$ cat src/rtl/fifo_enq_arbiter.sv
// fifo_enq_arbiter: round-robin arbiter funnelling N_REQ requesters into one
// registered FIFO enqueue port with full-throughput drain/reload.
module fifo_enq_arbiter #(
    parameter int N_REQ       = 4,
    parameter int ENTRY_WIDTH = 4,
    parameter int ID_WIDTH    = $clog2(N_REQ)
) (
    input  logic                         clk,
    input  logic                         rst,
    input  logic [N_REQ-1:0]             req_valid,
    input  logic [N_REQ*ENTRY_WIDTH-1:0] req_data,
    output logic [N_REQ-1:0]             req_ready,
    output logic                         fifo_enq_valid,
    output logic [ENTRY_WIDTH-1:0]       fifo_enq_data,
    input  logic                         fifo_enq_ready,
    output logic [ID_WIDTH-1:0]          out_id,
    output logic [ID_WIDTH-1:0]          rr_ptr_state
);
    logic                   out_valid_q, out_valid_d;
    logic [ENTRY_WIDTH-1:0] out_data_q, out_data_d;
    logic [ID_WIDTH-1:0]    out_id_q, out_id_d;
    logic [ID_WIDTH-1:0]    rr_ptr_q, rr_ptr_d;
    logic [ID_WIDTH-1:0]    gnt, idx;
    logic                   found, load_en, hs;

    // N_REQ is a power of two, so ID_WIDTH-bit addition wraps for free
    always_comb begin
        found = 1'b0;
        gnt   = '0;
        idx   = '0;
        for (int k = 0; k < N_REQ; k++) begin
            idx = rr_ptr_q + ID_WIDTH'(k);
            if (!found && req_valid[idx]) begin
                found = 1'b1;
                gnt   = idx;
            end
        end
    end

    assign load_en   = !out_valid_q || fifo_enq_ready;
    assign hs        = found && load_en && !rst;
    assign req_ready = hs ? N_REQ'(1) << gnt : '0;

    always_comb begin
        out_valid_d = hs ? 1'b1 : (fifo_enq_ready ? 1'b0 : out_valid_q);
        out_data_d  = hs ? req_data[gnt*ENTRY_WIDTH +: ENTRY_WIDTH] : out_data_q;
        out_id_d    = hs ? gnt : out_id_q;
        rr_ptr_d    = hs ? gnt + 1'b1 : rr_ptr_q;
    end

    always_ff @(posedge clk) begin
        if (rst) begin
            out_valid_q <= 1'b0;
            out_data_q  <= '0;
            out_id_q    <= '0;
            rr_ptr_q    <= '0;
        end else begin
            out_valid_q <= out_valid_d;
            out_data_q  <= out_data_d;
            out_id_q    <= out_id_d;
            rr_ptr_q    <= rr_ptr_d;
        end
    end

    assign fifo_enq_valid = out_valid_q;
    assign fifo_enq_data  = out_data_q;
    assign out_id         = out_id_q;
    assign rr_ptr_state   = rr_ptr_q;
endmodule

$ cat config.mk
export PLATFORM = ihp-sg13g2
export DESIGN_NAME = fifo_enq_arbiter
export DESIGN_NICKNAME = d
export VERILOG_FILES = /design/src/rtl/fifo_enq_arbiter.sv
export SDC_FILE = /design/constraint.sdc
export NUM_CORES = 1
export LEC_CHECK = 0
export BUFFER_PORTS_ARGS = -buffer_cell sg13g2_buf_1
export CELL_PAD_IN_SITES_DETAIL_PLACEMENT = 0
export CELL_PAD_IN_SITES_GLOBAL_PLACEMENT = 1
export CORE_AREA = 22 22 85 88
export DETAILED_ROUTE_END_ITERATION = 10
export DIE_AREA = 0 0 107 110
export HOLD_SLACK_MARGIN = 0.06
export PLACE_DENSITY = 0.76
export SLEW_MARGIN = 10
export SYNTH_ARGS = -nofsm -noshare
export SYNTH_HDL_FRONTEND = slang
export SYNTH_SLANG_ARGS = --single-unit
$ cat constraint.sdc
create_clock -name clk -period 2 [get_ports clk]
set_input_delay 0.2 -clock clk [delete_from_list [all_inputs] [get_ports clk]]
set_output_delay 0.2 -clock clk [all_outputs]
set_load 0.01 [all_outputs]
=== Word-level counts from Yosys, hierarchy flattened ===
Cells that the tools add are included.

* Register bits: 9
* Input port bits: 23
* Output and inout bits: 13
* Word-level logic and storage cells: 45

* Add/subtract/negate cells: 4
* Magnitude comparators: 4
* Shift-type cells: 2
* Muxes and demuxes: 19
* Reductions and logical operators: 12

{| class="wikitable"
|+ Operators by type and width
! kind !! number
|-
| $shiftx 16x5->4 || 1
|-
| $lt 2x3->1 const B || 4
|-
| $mux 1 || 10
|-
| $bmux 1 s2 || 4
|-
| $mux 2 || 4
|-
| $logic_and 1x1->1 || 5
|-
| $logic_not 1->1 || 5
|-
| $add 2x1->2 const B || 2
|-
| $add 2x2->2 const B || 2
|-
| $mux 4 || 1
|-
| $shl 1x2->4 const A || 1
|-
| $reduce_bool 2->1 || 1
|-
| $logic_or 1x1->1 || 1
|}

=== Logic depth before layout (Yosys ltp) ===
* Depth in word-level cells: 15
* Gate-level depth with buffers: 7
* Mapped depth without buffers: 5

=== Worst setup path after synthesis ===
Ideal clock, no wire load.

* Kind: register to output
* Start point: register rr_ptr_q[1] (netlist: rr_ptr_state[1])
* End point: output port req_ready[3]
* Arrival: 0.969 ns
* Required time: 1.800 ns
* Slack: 0.831 ns
* Cell stages (with the launch flop): 7
* Buffers on the path: 1
* Cell sequence: dfrbpq_1 > mux2_2 > nand2_1 > and3_1 > buf_8 > nand2_2 > nor3_1

* Word-level cells in the longest chain between the ends: 15
* Elaborated cells between the ends (all ways): 29
* Those cells by class: add/sub (3); shift (1); mux (17); reduce/logical (8)

{| class="wikitable"
|+ RTL lines
! what !! line !! source
|-
| start, declared || 22 || <nowiki>logic [ID_WIDTH-1:0] rr_ptr_q, rr_ptr_d;</nowiki>
|-
| start signal, assigned || 61 || <nowiki>rr_ptr_q <= rr_ptr_d;</nowiki>
|-
| parallel branches: the longest is 14 deep, another holds $add 2x1->2 || -- ||
|-
| $mux 4 * || 42 || <nowiki>assign req_ready = hs ? N_REQ'(1) << gnt : '0;</nowiki>
|-
| end, declared || 12 || <nowiki>output logic [N_REQ-1:0] req_ready,</nowiki>
|}

Mark *: on every way between the ends. The select of a mux whose other input is x is not followed.

=== Worst setup path after layout ===
Ends and elaborated chain as after synthesis.

==> results.json <==
{
  "path_common_cell": "buf_1",
  "gp_congestion": 0.484,
  "start_kind": "flop",
  "clock-skew-final_ps": 11.2,
  "wl_metal4_um": 66,
  "slowest_delay_ps": 260,
  "setup-violations-final": 0,
  "grt_pass1_vias": 819,
  "syn2layout_area_growth_pct": 20.8,
  "worstPathArrival_ps": 1410,
  "crit_chain": "mux2_2 > nand2_1 > and3_1 > buf_1 > nand2_2 > nor3_1 > buf_1",
  "fin_crit_sh_pct": 80.5,
  "cts-root-buf": "buf_2",
  "via_count": 837,
  "clock-sinks": 9,
  "dieArea_mm2": 0.0118,
  "cts_hold_buf": 0,
  "initial_core_util_pct": 33.7,
  "tap_cells": 0,
  "finalPower_mw": 0.468,
  "wl_metal3_um": 1290,
  "ir_worst_vdd_mv": 2.72,
  "max-cap-violations": 0,
  "final_area_mm2": 0.00165,
  "cts_tree": "built",
  "outcome": "finished clean",
  "die_x_um": 107,
  "period_minus_slack_ps": 1610,
  "io_pins": 36,
  "powerDensity_mw_per_mm2": 284,
  "synth_warnings": 1,
  "port_buffers": 35,
  "cts_resized": 0,
  "setup_tns_ps": 0,
  "drc": 0,
  "grt_pass1_wl_um": 5310,
  "antenna_found_initial": 0,
  "rsz0062_at_grt": "no",
  "worst_pin_slew_ps": 309,
  "synth.cell_area_mm2": 0.00136,
  "core_area_mm2": 0.00404,
  "critPathCaptureType": "output port",
  "postSynthCellCount": 95,
  "drt_iter0_markers": 29,
  "rows": 17,
  "wirelength_um": 3400,
  "cts_buffers": 3,
  "netlist.area_leader.share_pct": 32.4,
  "required_ps": 1800,
  "yosysTopAreaCell": "dfrbpq_1",
  "crit_slowest_cell": "dfrbpq_1",
  "power.leakage_nw": 152,
  "final_nets": 165,
  "drtAntennaViolNets": 0,
  "groute.usage.overall_pct": 4.22,
  "clk_pin_slew_ps": 60,
  "synth-seq-cells": 9,
  "wl_per_cell_um": 24.1,
  "dp_hpwl_um": 2890,
  "seq_area_frac_synth_pct": 32.4,
  "critical_path_class": "reg -> out",
  "ctsLongestPathBuffers": 2,
  "slew_viol_final": 0,
  "fp.dieH_um": 110,
  "worstHoldPathType": "in -> reg",
  "drive_above_1_share_pct": 6.38,
  "avgSynthCellArea_um2": 14.3,
  "insertion_delay_ps": 160,
  "dpl_cell_area_mm2": 0.00161,
  "max_freq_mhz": 621,
  "grt_max_degree": 9,
  "relSlewSlack_pct": 87.7,
  "overflow": 0,
  "wl_metal2_um": 2040,
  "postCtsSetupBuffers": 0,
  "htreeDepth": 1,
  "avgViaCountPerCell": 5.94,
  "drv_fanout": 0,
  "antenna_cells": 0,
  "crit_fanout": 6,
  "ys_types": 27,
  "drtPass1Iterations": 4,
  "synthTopCellsByArea": "dfrbpq_1 (32%), nand4_1 (13%), a21oi_1 (6.0%)",
  "final_hold_viol_count": 0
}
-- final cells by class --
cell class | instances | area (um2)
repair buffers | 40 | 290
multi-input cells | 75 | 795
fillers | 268 | 2400
clock buffers | 3 | 27.2
clock inverters | 1 | 5.44
inverters | 4 | 21.8
tie cells | 9 | 65.3
flip-flops and latches | 9 | 441
-- critical path, delay by kind of cell (launching register included) --
kind	cells	cell delay, ps
DFF	1	260
muxes	1	230
and+or+nand+nor	4	470
buffers and inverters	2	270
-- stage by stage --
stage	utilization (%)	worst slack [ps]	hold slack, ps	instances
after floorplan	-	831	253	103
after detailed placement	39.9	562	287	137
after global routing	40.7	237	245	141
final	40.7	390	228	141
after CTS	40.7	371	225	141
after global placement	39.9	601	284	137
-- worst paths after layout --
check | start | end | slack (ps) | cells after the start
max reg2reg | rr_ptr_state[0]$_SDFFE_PP0P_ | fifo_enq_data[1]$_SDFFE_PP0P_ | 700 | 6
max | rr_ptr_state[1]$_SDFFE_PP0P_ | req_ready[3] | 390 | 7
min | rst | out_id[1]$_SDFFE_PP0P_ | 230 | 2
min reg2reg | out_id[1]$_SDFFE_PP0P_ | out_id[1]$_SDFFE_PP0P_ | 300 | 2
-- state kept, by name, indices dropped and copies added, names as in the netlist --
signal          cells
fifo_enq_data       4
fifo_enq_valid      1
out_id              2
rr_ptr_state        2
-- cell families (layout without fill, tap and decap cells) --
| logic type | count (synthesis) | after routing | share of synthesized area (%) |
|---|---|---|---|
| buffers and inverters | 10 | 48 | 8.79 |
| AOI/OAI and AO/OA | 23 | 23 | 18.6 |
| other | 1 | 9 | 0.533 |
| and+or+nand+nor | 50 | 50 | 37.2 |
| DFF | 9 | 9 | 32.4 |
| xor gates and xnor gates | 1 | 1 | 1.07 |
| muxes | 1 | 1 | 1.46 |
-- cell usage in the layout, fill, tap and decap left out, types with 2 or more instances in the layout --
master and count:
buf_1 40, nand4_1 16, a21oi_1 9, dfrbpq_1 9
tiehi 9, nor2b_1 6, nand2b_1 6, inv_1 5
a221oi_1 5, a21o_1 5, nand3_1 5, nand2_1 4
o21ai_1 4, buf_2 3, nand2_2 2, nor2_1 2
nor3_1 2
-- synth_stat cells (all sizes together) --
cell type,number
nand4,16
a21oi,9
dfrbpq,9
buf,6
nand2,6
nand2b,6
nor2b,6
a21o,5
a221oi,5
nand3,5
inv,4
o21ai,4
nor2,3
nor3,3
nor4,2
and3,1
mux2,1
or2,1
or3,1
tiehi,1
xnor2,1
-- report_power, final --
part / total [mW] / internal (mW) / switching, mW
logic: 0.116 / 0.0466 / 0.0694
clock network: 0.0722 / 0.0314 / 0.0407
registers: 0.279 / 0.270 / 0.00951
total: 0.468 / 0.348 / 0.120
-- routing by layer --
layer,track usage [%],vias to the layer above,part of all wire (%)
Metal3,5.70,22,38
Metal1,-,448,-
Metal4,0,0,1.9
Metal2,11.9,367,60
Metal5,0,-,0
Power figures use the tool's default switching activity.
